## src/rtl/modexp_ctrl_pkg.sv

```systemverilog
// Shared definitions for the modular-exponentiation sequencer and its multiplier handshake.
package modexp_ctrl_pkg;

    localparam int unsigned BITS  = 31;
    localparam int unsigned EBITS = 31;
    localparam int unsigned DW    = BITS + 1;

    typedef enum logic [2:0] {
        IDLE     = 3'd0,
        CONV_X   = 3'd1,
        CONV_A   = 3'd2,
        SQR      = 3'd3,
        MUL      = 3'd4,
        CONV_OUT = 3'd5,
        FIN      = 3'd6
    } state_t;

    typedef enum logic [1:0] {
        MM_IDLE  = 2'd0,
        MM_ISSUE = 2'd1,
        MM_WAIT  = 2'd2
    } mm_phase_t;

    localparam logic [BITS:0] ONE = DW'(1);

    // Multiplier request/response payloads as seen on the mm_* ports.
    typedef struct packed {
        logic          start;
        logic [BITS:0] a;
        logic [BITS:0] b;
    } mm_req_t;

    typedef struct packed {
        logic          done;
        logic [BITS:0] y;
    } mm_rsp_t;

endpackage

```

## src/rtl/modexp_ctrl_mm_issue.sv

```systemverilog
// One multiplier transaction: latch operands, pulse mm_start, hold until mm_done.
module modexp_ctrl_mm_issue
    import modexp_ctrl_pkg::*;
#(
    parameter int unsigned bits = BITS
) (
    input  logic          clk,
    input  logic          reset,
    input  logic          go,
    input  logic [bits:0] op_a,
    input  logic [bits:0] op_b,
    input  logic          mm_done,
    input  logic [bits:0] mm_y,
    output logic [bits:0] mm_a,
    output logic [bits:0] mm_b,
    output logic          mm_start,
    output logic          cap_c,
    output logic [bits:0] res_c
);

    mm_phase_t phase;
    logic      accept;

    // A new request may be taken in the same cycle the previous result lands.
    assign cap_c  = (phase == MM_WAIT) && mm_done;
    assign accept = go && ((phase == MM_IDLE) || cap_c);
    assign res_c  = mm_y;

    always_ff @(posedge clk or negedge reset) begin
        if (!reset) begin
            phase    <= MM_IDLE;
            mm_start <= 1'b0;
            mm_a     <= '0;
            mm_b     <= '0;
        end else begin
            mm_start <= accept;
            if (accept) begin
                mm_a  <= op_a;
                mm_b  <= op_b;
                phase <= MM_ISSUE;
            end else if (phase == MM_ISSUE) begin
                phase <= MM_WAIT;
            end else if (cap_c) begin
                phase <= MM_IDLE;
            end
        end
    end

endmodule

```

## src/rtl/modexp_ctrl.sv

```systemverilog
// Left-to-right square-and-multiply sequencer driving one Montgomery multiplier.
module modexp_ctrl
    import modexp_ctrl_pkg::*;
#(
    parameter int unsigned bits  = BITS,
    parameter int unsigned ebits = EBITS
) (
    input  logic          clk,
    input  logic          reset,
    input  logic          start,
    input  logic [bits:0] msg,
    input  logic [ebits:0] e,
    input  logic [bits:0] N,
    input  logic [bits:0] r2,
    output logic          busy,
    output logic          done,
    output logic          err,
    output logic [bits:0] y,
    output logic [bits:0] mm_a,
    output logic [bits:0] mm_b,
    output logic          mm_start,
    input  logic          mm_done,
    input  logic [bits:0] mm_y,
    output logic [2:0]    stateO
);

    localparam int unsigned W  = bits + 1;
    localparam int unsigned IW = (ebits > 0) ? $clog2(ebits + 1) : 1;

    state_t         state, nxt_c;
    logic           go_c, dec_c, cap_c;
    logic [bits:0]  op_a_c, op_b_c, res_c;
    logic [IW-1:0]  idx;
    logic [ebits:0] e_reg;
    logic [bits:0]  r2_reg, x_reg;
    logic           unused_n;

    // Only the parity of N matters here; reduction lives in the multiplier.
    assign unused_n = ^N[bits:1];
    assign stateO   = state;

    modexp_ctrl_mm_issue #(.bits(bits)) u_issue (
        .clk      (clk),
        .reset    (reset),
        .go       (go_c),
        .op_a     (op_a_c),
        .op_b     (op_b_c),
        .mm_done  (mm_done),
        .mm_y     (mm_y),
        .mm_a     (mm_a),
        .mm_b     (mm_b),
        .mm_start (mm_start),
        .cap_c    (cap_c),
        .res_c    (res_c)
    );

    // Next state and the operands of the transaction issued on that edge.
    always_comb begin
        nxt_c  = state;
        go_c   = 1'b0;
        dec_c  = 1'b0;
        op_a_c = res_c;
        op_b_c = res_c;
        case (state)
            IDLE: if (start) begin
                if (!N[0]) begin
                    nxt_c = FIN;
                end else begin
                    nxt_c  = CONV_X;
                    go_c   = 1'b1;
                    op_a_c = msg;
                    op_b_c = r2;
                end
            end
            CONV_X: if (cap_c) begin
                nxt_c  = CONV_A;
                go_c   = 1'b1;
                op_a_c = r2_reg;
                op_b_c = W'(ONE);
            end
            CONV_A: if (cap_c) begin
                nxt_c = SQR;
                go_c  = 1'b1;
            end
            SQR: if (cap_c) begin
                go_c = 1'b1;
                if (e_reg[idx]) begin
                    nxt_c  = MUL;
                    op_b_c = x_reg;
                end else if (idx == '0) begin
                    nxt_c  = CONV_OUT;
                    op_b_c = W'(ONE);
                end else begin
                    dec_c = 1'b1;
                end
            end
            MUL: if (cap_c) begin
                go_c = 1'b1;
                if (idx == '0) begin
                    nxt_c  = CONV_OUT;
                    op_b_c = W'(ONE);
                end else begin
                    nxt_c = SQR;
                    dec_c = 1'b1;
                end
            end
            CONV_OUT: if (cap_c) nxt_c = FIN;
            FIN:      nxt_c = IDLE;
            default:  nxt_c = IDLE;
        endcase
    end

    always_ff @(posedge clk or negedge reset) begin
        if (!reset) begin
            state  <= IDLE;
            busy   <= 1'b0;
            done   <= 1'b0;
            err    <= 1'b0;
            y      <= '0;
            x_reg  <= '0;
            r2_reg <= '0;
            e_reg  <= '0;
            idx    <= '0;
        end else begin
            state <= nxt_c;
            done  <= (nxt_c == FIN);
            busy  <= (nxt_c != IDLE) && (nxt_c != FIN);
            if (state == IDLE && start) begin
                e_reg  <= e;
                r2_reg <= r2;
                err    <= ~N[0];
                if (!N[0]) y <= '0;
            end
            if (cap_c) begin
                case (state)
                    CONV_X:   x_reg <= res_c;
                    CONV_A:   idx   <= IW'(ebits);
                    CONV_OUT: y     <= res_c;
                    default:  ;
                endcase
            end
            if (dec_c) idx <= idx - IW'(1);
        end
    end

endmodule

```

## config.mk

```make
export PLATFORM = asap7
export DESIGN_NAME = modexp_ctrl
export DESIGN_NICKNAME = d
export VERILOG_FILES = /design/src/rtl/modexp_ctrl_pkg.sv /design/src/rtl/modexp_ctrl_mm_issue.sv /design/src/rtl/modexp_ctrl.sv
export SDC_FILE = /design/constraint.sdc
export NUM_CORES = 1
export LEC_CHECK = 0
export ABC_AREA = 0
export ABC_CLOCK_PERIOD_IN_PS = 240
export CORE_AREA = 1.5 1.5 20.7 20.9
export CORNER = BC
export CTS_BUF_LIST = BUFx16f_ASAP7_75t_R
export DETAILED_ROUTE_END_ITERATION = 7
export DIE_AREA = 0 0 22.2 22.4
export DONT_BUFFER_PORTS = 1
export GPL_TIMING_DRIVEN = 0
export SLEW_MARGIN = 0
export SYNTH_ARGS = -nofsm -noshare
export SYNTH_HDL_FRONTEND = slang
export SYNTH_SLANG_ARGS = --single-unit
```

## constraint.sdc

```tcl
# times in ps, capacitances in fF
create_clock -name clk -period 240 [get_ports clk]
set_clock_uncertainty 15 [all_clocks]
set_input_delay 0 -clock clk [delete_from_list [all_inputs] [get_ports clk]]
set_output_delay 0 -clock clk [all_outputs]
set_load 1 [all_outputs]
```

==> metrics.md, run 1 <==
| Metric | Value |
|---|---|
| Cell area after layout | `240.2 um2` |
| Die W | `22.20 um` |
| Psw | `3.226 mW` |
| Chip height | `22.40 um` |
| WS Path Type | `flip-flop to flip-flop` |
| Placed Area | `178.8 um2` |
| Leak | `127.1 nW` |
| TritonCTS Sinks | `206` |
| Nets | `2262` |
| Fillers | `1752` |
| Pre-CTS setup slack | `-57.06 ps` |
| Yosys reg bits | `206` |
| First-pass GRT wire length | `7.350 mm` |
| Top cell type's share of synthesized area | `47.97%` |
| Final Cycle Share | `118.4%` |
| Drt wl/cell | `2.526 um` |
| Die area | `497.3 um2` |
| Comb power frac | `56.7%` |
| Routability Congestion | `0.5655` |
| Ys flop type | `DFFASRHQNx1` |
| Internal power contribution | `5.077 mW` |
| Core area | `367.5 um2` |
| CTS tree | `done` |
| F_max | `3519 MHz` |
| Setup ws final | `-44.19 ps` |
| Final Max Slew Viols | `0` |
| Final setup viols | `74` |
| WHS | `-10.34 ps` |
| Starting DRT DRC Count | `347` |
| Post-synthesis compound-gate area fraction | `24.05%` |
| Quantity of I/O buffers inserted on ports | `0` |
| M2 WL | `1.899 mm` |
| Tot GR Track Use | `11.82%` |
| Synth warnings | `1` |
| Adder-Cell Fraction of Synth Area | `0.08060%` |
| Tmin final | `284.2 ps` |
| Main combinational cell family by area after synthesis | `compound AO/OA/AOI/OAI gates` |
| Max_cap viols | `0` |
| Congestion Overflow GR | `0` |
| Gate Count Post-Synth | `1158` |
| Cells taking the most area after synthesis | `DFFASRHQNx1, AO21x1, NAND2x1` |
| Status | `finished with violations` |
| Seq/Total Area, Yosys | `47.97%` |
| Initial core utilization | `44.30%` |
| Drt drc | `0` |
| Vias | `15794` |
| M4 wire length | `664 um` |
| RSZ-0062 raised after global routing | `true` |
| Worst slew margin | `31.65%` |
| XOR/XNOR Fraction of Synth Area | `0%` |
| Post-synth ARST share | `100.0%` |
| Final wirelength | `5.673 mm` |
| CTS clk-pin slew, worst paths | `13 ps` |
| P per Cell Area | `34570 mW/mm2` |
| WP data required | `273 ps` |
| M3 routed WL | `2.862 mm` |
| Ant diodes | `0` |
| Worst-Skew Late Latency | `54 ps` |
| Maximum vdd drop | `0.01113 V` |
| Top-count cell post-synth | `DFFASRHQNx1` |
| CTS Buffer Depth | `3` |
| Final Hold Viols | `12` |
| Clk root buf | `BUFx16f` |
| Syn Area/Cell | `0.1406 um2` |
| Hold Crit Class | `primary input to flip-flop` |
| Site Rows | `71` |
| Simple-Gate Fraction of Synth Area | `19.58%` |
| Cell taking the most area after synthesis | `DFFASRHQNx1` |
| Mapped Area | `162.8 um2` |
| Clk pwr share | `12.0%` |
| DP Wirelength | `3.429 mm` |
| DRT Pass-1 Iters | `4` |
| Net Sw Frac | `38.86%` |
| CP Capture Type | `flip-flop` |
| Post-synth top cells | `DFFASRHQNx1, AO21x1, INVx1` |
| TritonCTS buffer count | `13` |
| Seq pwr share | `31.3%` |
| Largest net degree at the start of global routing | `110` |
| Post-route ant nets | `0` |
| Proportion of layout cells with a drive suffix above 1 | `50.33%` |
| Ports | `267` |
| Area growth, synth to finish | `47.53%` |
| Crit-path max FO | `10` |
| Vias/cell | `7.032` |
| Startpoint type of the worst setup path | `flip-flop` |
| Vias in the first global route | `12516` |
| Post-synthesis cell type count | `37` |
| H-tree Lvls | `1` |
| Arr. time, crit path | `317 ps` |
| Violated checks | `hold timing, setup timing` |
| Worst-Margin Slew | `218.7 ps` |
==> placed cells by master (no fill, tap or decap), drive strengths merged <==
cell type / netlist / routed
AND5: 1 / 1
MAJ: 1 / 1
AOI211: 1 / 1
AO222: 31 / 31
OR4: 2 / 2
AOI221: 4 / 4
NOR2: 89 / 89
OR5: 1 / 1
OR3: 62 / 62
DFFASRHQN: 206 / 206
AOI21: 11 / 11
INV: 154 / 163
AND3: 36 / 36
AOI22: 2 / 2
AO31: 1 / 1
AND4: 1 / 1
NAND3: 1 / 1
AO21: 165 / 165
BUF: 83 / 815
OA21: 40 / 40
TIEHI: 1 / 206
AO221: 9 / 9
OR2: 13 / 13
OA211: 41 / 41
NAND2: 92 / 92
AO32: 7 / 7
OAI21: 8 / 8
OA31: 1 / 1
AND2: 61 / 61
AO22: 33 / 33
==> power by group through the flow <==
stage	Sequential [mW]	Combinational, mW	Clock [mW]
4_1_cts	2.59	4.44	0.997
3_3_place_gp	2.61	3.84	0
6_report	2.60	4.71	0.993
2_1_floorplan	2.58	3.37	0
5_1_grt	2.63	4.87	1.03
3_5_place_dp	2.62	3.87	0
==> stage by stage <==
stage               power [mW]  setup TNS [ps]  cells  util [%]
floorplan                5.949           -1047   1363         -
finish                   8.304           -1573   2246     65.36
CTS                      8.024           -1490   1870     57.68
global placement         6.458           -3684   1505     48.65
global route             8.527           -1965   2246     65.36
detailed placement       6.488           -3752   1505     48.65
==> routing by layer <==
layer	track usage (%)	part of all wire [%]
M7	0	0
M6	0	0
M5	2.698	4.3
M4	2.707	12
M3	24.80	50
M2	27.34	33
==> cells by family (layout without fill, tap and decap cells) <==
| family | count (synthesis) | after routing |
|---|---|---|
| AOI/OAI and AO/OA | 354 | 354 |
| adders and majority gates | 1 | 1 |
| buffers and inverters | 237 | 978 |
| DFF | 206 | 206 |
| other | 1 | 206 |
| and+or+nand+nor | 359 | 359 |
==> worst paths after layout <==
check / to / depth (start not counted) / from / slack (ps)
max: u_issue.mm_b[23]$_DFFE_PN0P_ / 10 / idx[0]$_DFFE_PN0P_ / -44
max in group asynchronous: x_reg[4]$_DFFE_PN0P_ / 7 / reset / 103
min reg2reg: r2_reg[20]$_DFFE_PN0P_ / 2 / r2_reg[20]$_DFFE_PN0P_ / 33
max reg2reg: u_issue.mm_b[23]$_DFFE_PN0P_ / 10 / idx[0]$_DFFE_PN0P_ / -44
min: u_issue.mm_a[20]$_DFFE_PN0P_ / 5 / msg[20] / -10
min in group asynchronous: u_issue.phase[0]$_DFFE_PN0P_ / 6 / reset / 8
==> timing repair <==
item | in CTS | in global routing
endpoints found under the setup margin | 170 | 163
endpoints found under the hold margin | 409 | 165
gates cloned | 9 | 1
pin swaps | 12 | 4
hold buffers | 312 | 375
setup buffers | 23 | 1
==> critical path, stage by stage, from the launching register on <==
cell	delay, ps
DFFASRHQNx1	42
BUFx6f	17
BUFx6f	17
AND5x2	28
AND3x4	23
NOR2x1	9
OR4x1	36
BUFx3	26
OR3x1	24
AO21x1	17
OA211x2	22
==> final cells by class <==
class | count | area (um2) | share of cell area, %
buffer | 82 | 9.083 | 3.782
clock inverter | 8 | 0.5103 | 0.2125
tie | 206 | 9.010 | 3.752
timing repair inverter | 1 | 0.1166 | 0.04856
sequential | 206 | 78.09 | 32.51
timing repair buffer | 720 | 54.59 | 22.73
inverter | 154 | 6.926 | 2.884
multi-input combinational | 714 | 73.54 | 30.62
clock buffer | 13 | 4.170 | 1.736
tap | 142 | 4.141 | 1.724
Note: power is estimated with default switching activity, not from simulation.
==> run 2, diff against run 1 <==
--- a/config.mk
+++ b/config.mk
@@ -7,13 +7,14 @@
 export LEC_CHECK = 0
 export ABC_AREA = 0
 export ABC_CLOCK_PERIOD_IN_PS = 240
-export CORE_AREA = 1.5 1.5 20.7 20.9
+export CORE_AREA = 2 2 21.2 21.4
 export CORNER = BC
 export CTS_BUF_LIST = BUFx16f_ASAP7_75t_R
 export DETAILED_ROUTE_END_ITERATION = 7
-export DIE_AREA = 0 0 22.2 22.4
+export DIE_AREA = 0 0 23.2 23.4
 export DONT_BUFFER_PORTS = 1
 export GPL_TIMING_DRIVEN = 0
+export SETUP_SLACK_MARGIN = 10.0
 export SLEW_MARGIN = 0
 export SYNTH_ARGS = -nofsm -noshare
 export SYNTH_HDL_FRONTEND = slang
==> run 2 against run 1 <==
  * The flow still finishes with violations (hold timing, setup timing)
  * Cell area up 0.32%
  * Fmax down 2.0%
  * Global-route usage down 0.91 points
  * Critical path type unchanged
  * Largest cell class unchanged
==> metrics.md, run 2 (synthesis results as in run 1) <==
| Metric | Value |
|---|---|
| Tmin final | `290.1 ps (+5.933 ps)` |
| Drt drc | `0 (unchanged)` |
| Worst-Margin Slew | `309.3 ps (+90.57 ps)` |
| Setup ws final | `-50.13 ps (-5.934 ps)` |
| Placed Area | `178.8 um2 (unchanged)` |
| Hold Startpoint | `e[21]` |
| H-tree Lvls | `1 (unchanged)` |
| Final Max Slew Viols | `0 (unchanged)` |
| Drt wl/cell | `2.562 um (+1.4%)` |
| Leak | `127.4 nW (+0.27%)` |
| Layout Cells excl Fill | `2253 (+0.31%)` |
| Max_cap viols | `0 (unchanged)` |
| CP dominant cell by count | `BUFx6f` |
| Critical path's top delay family | `compound AO/OA/AOI/OAI gates` |
| Critical-path cell list | `BUFx6f > BUFx6f > NAND2x1 > OA211x2 > OR3x1 > AOI22x1 > BUFx6f > AOI22x1 > BUFx6f > BUFx6f > AO21x1 > OA211x2` |
| Pwr Total | `8.315 mW (+0.13%)` |
| Commonest cells after routing, fill and taps aside | `BUFx2, DFFASRHQNx1, TIEHIx1` |
| Proportion of layout cells with a drive suffix above 1 | `50.31% (about the same)` |
| Ant diodes | `0 (unchanged)` |
| FF-to-FF setup slack | `-50 ps (-6 ps)` |
| F_max | `3447 MHz (-2.0%)` |
| Final setup viols | `75 (+1.4%)` |
| Starting DRT DRC Count | `401 (+16%)` |
| Fillers | `1780 (+1.6%)` |
| Vias in the first global route | `12412 (-0.83%)` |
| CTS clk-pin slew, worst paths | `17 ps (+4 ps)` |
| TritonCTS buffer count | `13 (unchanged)` |
| Maximum vdd drop | `0.01237 V (+11%)` |
| Largest stage delay, worst path | `48 ps (+5 ps)` |
| Status | `finished with violations` |
| Congestion Overflow GR | `0 (unchanged)` |
| DP Wirelength | `3.542 mm (+3.3%)` |
| TritonCTS Sinks | `206 (unchanged)` |
| Cell area after layout | `240.9 um2 (+0.32%)` |
| Hold Crit Class | `primary input to flip-flop` |
| Area growth, synth to finish | `48.00%` |
| Final wirelength | `5.773 mm (+1.8%)` |
| Chip height | `23.40 um (+4.5%)` |
| Pre-CTS setup slack | `-57.27 ps (-0.2030 ps)` |
| Quantity of I/O buffers inserted on ports | `0 (unchanged)` |
| CP Capture Type | `flip-flop` |
| CTS tree | `done` |
| Die area | `542.9 um2 (+9.2%)` |
| Site Rows | `71 (unchanged)` |
| WHS Endpoint | `e_reg[21]$_DFFE_PN0P_` |
| Crit-path max FO | `10 (unchanged)` |
| Placed Cells | `1505 (unchanged)` |
| Ports | `267 (unchanged)` |
| Vias/cell | `6.987 (-0.65%)` |
| Post-route ant nets | `0 (unchanged)` |
| Nets | `2269 (+0.31%)` |
| Vias | `15741 (-0.34%)` |
| Sequential cell area | `78.09 um2 (unchanged)` |
| Most common cell after layout, fill and taps aside | `BUFx2` |
| Die W | `23.20 um (+4.5%)` |
| Violated checks | `hold timing, setup timing` |
| CTS Buffer Depth | `3 (unchanged)` |
| Max stage delay cell, worst path | `DFFASRHQNx1` |
| Worst-Skew Late Latency | `55 ps (about the same)` |
| DRT Pass-1 Iters | `4 (unchanged)` |
| Tot GR Track Use | `10.91% (-0.91 points)` |
| Worst R2R End | `u_issue.mm_b[4]$_DFFE_PN0P_` |
| FF-to-FF Start | `idx[0]$_DFFE_PN0P_` |
| Worst slew margin | `3.343% (-28 points)` |
| WP data required | `271 ps (-2 ps)` |
| Largest net degree at the start of global routing | `181 (+65%)` |
| Core area | `366.5 um2 (-0.28%)` |
| Initial core utilization | `44.43% (+0.13 points)` |
| WHS | `-9.463 ps (+0.8808 ps)` |
| P per Cell Area | `34510 mW/mm2 (-0.19%)` |
| Bufs and invs on worst path | `5 (+2)` |
| Reg2Reg Depth | `12 (+2)` |
| Multi-input gate area in the final layout | `73.66 um2 (+0.16%)` |
| Startpoint type of the worst setup path | `flip-flop` |
| Clk root buf | `BUFx16f` |
| Final Hold Viols | `13 (+1)` |
| Arr. time, crit path | `321 ps (+4 ps)` |
| Cells on Worst Hold Path | `6 (+1)` |
| First-pass GRT wire length | `7.472 mm (+1.7%)` |
| WS Path Type | `flip-flop to flip-flop` |
| Routability Congestion | `0.5712 (+1.0%)` |
| RSZ-0062 raised after global routing | `true` |
| Final Cycle Share | `120.9% (+2.5 points)` |
-- run 2: cell type report --
type,instances,area share [%]
Clock buffer,13,1.731
Inverter,154,2.874
Buffer,83,3.818
Sequential cell,206,32.41
Clock inverter,8,0.1694
Multi-Input combinational cell,715,30.57
Tie cell,206,3.740
Tap cell,142,1.719
Timing Repair Buffer,725,22.92
Timing Repair inverter,1,0.04841
-- run 2: metrics by stage --
step	util (%)	TNS (ps)
finish	65.75	-2302
global route	65.75	-2631
CTS	57.63	-1754
detailed placement	48.79	-4025
global placement	48.79	-3878
floorplan	-	-1047
-- run 2: metal layers --
metal / global-route usage [%] / wire length (um) / up-vias
M5: 2.923 / 238 / 0
M4: 2.914 / 635 / 205
M2: 24.37 / 1967 / 8675
M7: 0 / 0 / -
M1: - / - / 5609
M6: 0 / 0 / 0
M3: 22.89 / 2931 / 1252
-- run 2: power breakdown --
part           leakage, nW  switching [mW]  internal [mW]
Sequential            23.7           0.426           2.18
Combinational         99.3            2.32           2.41
Clock                 4.44           0.472          0.505
Total                  127            3.22           5.09
-- run 2: worst register-to-register path, stage delays in order (launching register included) --
cell and delay (ps):
DFFASRHQNx1 48, BUFx6f 19, BUFx6f 16, NAND2x1 7
OA211x2 25, OR3x1 25, AOI22x1 18, BUFx6f 17
AOI22x1 14, BUFx6f 22, BUFx6f 16, AO21x1 20
OA211x2 22
-- run 2: worst max-delay path by stage --
stage	start	end	slack [ps]	depth (start not counted)
2_1_floorplan	idx[0]$_DFFE_PN0P_	u_issue.mm_b[22]$_DFFE_PN0P_	-29	9
3_3_place_gp	idx[0]$_DFFE_PN0P_	u_issue.mm_b[30]$_DFFE_PN0P_	-56	9
3_5_place_dp	idx[0]$_DFFE_PN0P_	u_issue.mm_b[30]$_DFFE_PN0P_	-57	9
4_1_cts	idx[0]$_DFFE_PN0P_	u_issue.mm_b[26]$_DFFE_PN0P_	-44	10
5_1_grt	idx[0]$_DFFE_PN0P_	u_issue.mm_b[23]$_DFFE_PN0P_	-54	11
6_report	idx[0]$_DFFE_PN0P_	u_issue.mm_b[4]$_DFFE_PN0P_	-50	12
-- run 2: what timing repair did --
action                                 4_1_cts  5_1_grt
gates cloned                                10        2
endpoints found under the hold margin      408      167
setup endpoints to repair                  173      172
pin swaps                                   10        2
hold buffers                               311      376
setup buffers                               17       11
==> run 3, diff against run 2 <==
--- a/config.mk
+++ b/config.mk
@@ -14,6 +14,7 @@
 export DIE_AREA = 0 0 23.2 23.4
 export DONT_BUFFER_PORTS = 1
 export GPL_TIMING_DRIVEN = 0
+export PLACE_DENSITY_LB_ADDON = 0.1
 export SETUP_SLACK_MARGIN = 10.0
 export SLEW_MARGIN = 0
 export SYNTH_ARGS = -nofsm -noshare
==> constraint.sdc (replaced) <==
# times in ps, capacitances in fF
create_clock -name clk -period 240 [get_ports clk]
set_clock_uncertainty 15 [all_clocks]
set_input_delay 36 -clock clk [delete_from_list [all_inputs] [get_ports clk]]
set_output_delay 36 -clock clk [all_outputs]
set_load 1 [all_outputs]
==> run 3 against run 2 <==
  * The flow finishes with violations (setup timing)
  * Sequential share of layout area grew 3.9 points
  * Final cell count fell by 16%
  * Highest routed layer unchanged
  * Largest cell class unchanged
  * Core utilization is 7.0 points lower
  * Power down 2.3%
  * Die area unchanged
  * Cell area fell by 11%
  * Sequential cell count unchanged
==> metrics.md, run 3 (synthesis results as in run 1) <==
| Metric | Value |
|---|---|
| Status | `finished with violations` |
| Violated checks | `setup timing` |
| Max_cap viols | `0 (unchanged)` |
| Most common cell after layout, fill and taps aside | `BUFx2` |
| Final setup viols | `75 (unchanged)` |
| Hold Crit Class | `primary input to flip-flop` |
| Tot GR Track Use | `11.21% (+0.30 points)` |
| Die area | `542.9 um2 (unchanged)` |
| Startpoint type of the worst setup path | `flip-flop` |
| Routability Congestion | `0.5735 (+0.40%)` |
| Hold Startpoint | `e[8]` |
| Vias/cell | `7.348 (+5.2%)` |
| Vias | `13902 (-12%)` |
| TritonCTS Sinks | `206 (unchanged)` |
| FF-to-FF setup slack | `-45 ps (+5 ps)` |
| WP data required | `262 ps (-9 ps)` |
| Worst slew margin | `38.83% (+35 points)` |
| Crit-path max FO | `6 (-4)` |
| Final Hold Viols | `0 (-13)` |
| Final Cycle Share | `118.7% (-2.2 points)` |
| Congestion Overflow GR | `0 (unchanged)` |
| Die W | `23.20 um (unchanged)` |
| Cells on Worst Hold Path | `4 (-2)` |
| CTS clk-pin slew, worst paths | `15 ps (-2 ps)` |
| Worst-Skew Late Latency | `53 ps (-2 ps)` |
| Net Sw Frac | `38.80% (about the same)` |
| Launch point of the worst path | `idx[0]$_DFFE_PN0P_` |
| Drt wl/cell | `2.823 um (+10%)` |
| Largest stage delay, worst path | `43 ps (-4 ps)` |
| Worst R2R End | `u_issue.mm_b[10]$_DFFE_PN0P_` |
| DRT Pass-1 Iters | `4 (unchanged)` |
| FF-to-FF Start | `idx[0]$_DFFE_PN0P_` |
| Clk pwr share | `12.1% (+0.3 points)` |
| Max stage delay cell, worst path | `DFFASRHQNx1` |
| Arr. time, crit path | `307 ps (-15 ps)` |
| Pwr Total | `8.121 mW (-2.3%)` |
| Maximum vdd drop | `0.009142 V (-26%)` |
| Final Max Slew Viols | `0 (unchanged)` |
| Commonest cells after routing, fill and taps aside | `BUFx2, DFFASRHQNx1, TIEHIx1` |
| Reg2Reg Depth | `9 (-3)` |
| Clk root buf | `BUFx16f` |
| Ant diodes | `0 (unchanged)` |
| Seq pwr share | `31.9% (+0.6 points)` |
| F_max | `3511 MHz (+1.9%)` |
| Core area | `366.5 um2 (unchanged)` |
| Proportion of layout cells with a drive suffix above 1 | `40.86% (-9.5 points)` |
| CP dominant cell by count | `OA211x2` |
| TritonCTS buffer count | `13 (unchanged)` |
| DP Wirelength | `3.513 mm (-0.82%)` |
| Internal power contribution | `4.970 mW (-2.4%)` |
| Psw | `3.151 mW (-2.2%)` |
| Post-route ant nets | `0 (unchanged)` |
| CP Capture Type | `flip-flop` |
| Area growth, synth to finish | `32.18%` |
| Worst-Margin Slew | `195.7 ps (-113.6 ps)` |
| Setup ws final | `-44.81 ps (+5.318 ps)` |
| Critical-path cell list | `BUFx3 > BUFx2 > OA211x2 > OR3x1 > AOI22x1 > AO221x2 > AND3x4 > BUFx6f > OA211x2` |
| Leak | `112.9 nW (-11%)` |
| CTS tree | `done` |
| Tmin final | `284.8 ps (-5.319 ps)` |
| Bufs and invs on worst path | `3 (-2)` |
| Initial core utilization | `44.43% (unchanged)` |
| Ports | `267 (unchanged)` |
| RSZ-0062 raised after global routing | `true` |
| Quantity of I/O buffers inserted on ports | `0 (unchanged)` |
| Chip height | `23.40 um (unchanged)` |
| Fin util | `58.72% (-7.0 points)` |
| Site Rows | `71 (unchanged)` |
| H-tree Lvls | `1 (unchanged)` |
| Largest net degree at the start of global routing | `207 (+14%)` |
| Final wirelength | `5.341 mm (-7.5%)` |
| First-pass GRT wire length | `7.583 mm (+1.5%)` |
| Starting DRT DRC Count | `324 (-19%)` |
| Comb power frac | `56.0% (-0.9 points)` |
| WS Path Type | `flip-flop to flip-flop` |
| Drt drc | `0 (unchanged)` |
| Critical path's top delay family | `compound AO/OA/AOI/OAI gates` |
| Nets | `1908 (-16%)` |
| Vias in the first global route | `12390 (-0.18%)` |
| CTS Buffer Depth | `3 (unchanged)` |
| Pre-CTS setup slack | `-58.05 ps (-0.7882 ps)` |
| P per Cell Area | `37740 mW/mm2 (+9.4%)` |
| WHS Endpoint | `e_reg[8]$_DFFE_PN0P_` |
==> run 3: final cells by class <==
class	count	area [um2]
Timing Repair Buffer	365	28.80
Clock buffer	13	4.170
Sequential cell	206	78.09
Clock inverter	8	0.4666
Tie cell	206	9.010
Fill cell	1981	151.3
Multi-Input combinational cell	714	73.98
Timing Repair inverter	1	0.1166
Tap cell	142	4.141
Buffer	83	9.448
Inverter	154	6.969
==> run 3: power by group through the flow <==
| stage | logic [mW] | clock network, mW | registers [mW] |
|---|---|---|---|
| 2_1_floorplan | 3.37 | 0 | 2.58 |
| 3_3_place_gp | 3.85 | 0 | 2.61 |
| 3_5_place_dp | 3.88 | 0 | 2.62 |
| 4_1_cts | 4.43 | 0.989 | 2.59 |
| 5_1_grt | 4.72 | 1.02 | 2.62 |
| 6_report | 4.55 | 0.982 | 2.59 |
==> run 3: timing repair <==
item | CTS | global route
pin swaps | 22 | 6
hold buffers | 312 | 10
endpoints found under the setup margin | 171 | 169
setup buffers | 21 | 8
endpoints found under the hold margin | 382 | 55
cloned | 9 | 4
==> run 3: worst max path at each step <==
stage / endpoint / cells past startpoint
floorplan: u_issue.mm_b[22]$_DFFE_PN0P_ / 9
global placement: u_issue.mm_b[10]$_DFFE_PN0P_ / 9
detailed placement: u_issue.mm_b[10]$_DFFE_PN0P_ / 9
CTS: u_issue.mm_b[5]$_DFFE_PN0P_ / 10
global route: u_issue.mm_b[25]$_DFFE_PN0P_ / 10
finish: u_issue.mm_b[10]$_DFFE_PN0P_ / 9
==> run 3: worst reg2reg max path, stage by stage (launching register included) <==
cell         delay [ps]
DFFASRHQNx1          43
BUFx3                22
BUFx2                21
OA211x2              24
OR3x1                26
AOI22x1              21
AO221x2              31
AND3x4               26
BUFx6f               21
OA211x2              20
==> run 3: per-stage QoR <==
stage	TNS (ps)	hold slack, ps	instances	instance area [um2]
after floorplan	-1047	4.097	1363	174.6
after global placement	-3887	12.17	1505	178.8
after detailed placement	-3939	11.98	1505	178.8
after CTS	-1756	-1.392	1868	211.7
after global routing	-2377	0.04588	1892	215.2
final	-1903	3.415	1892	215.2
==> run 3: metal layers <==
metal	global-route usage, %	wire, um	vias up
M4	3.250	623	176
M1	-	-	4884
M2	25.16	1877	7851
M3	23.69	2645	991
M7	0	0	-
M5	2.395	194	0
M6	0	0	0
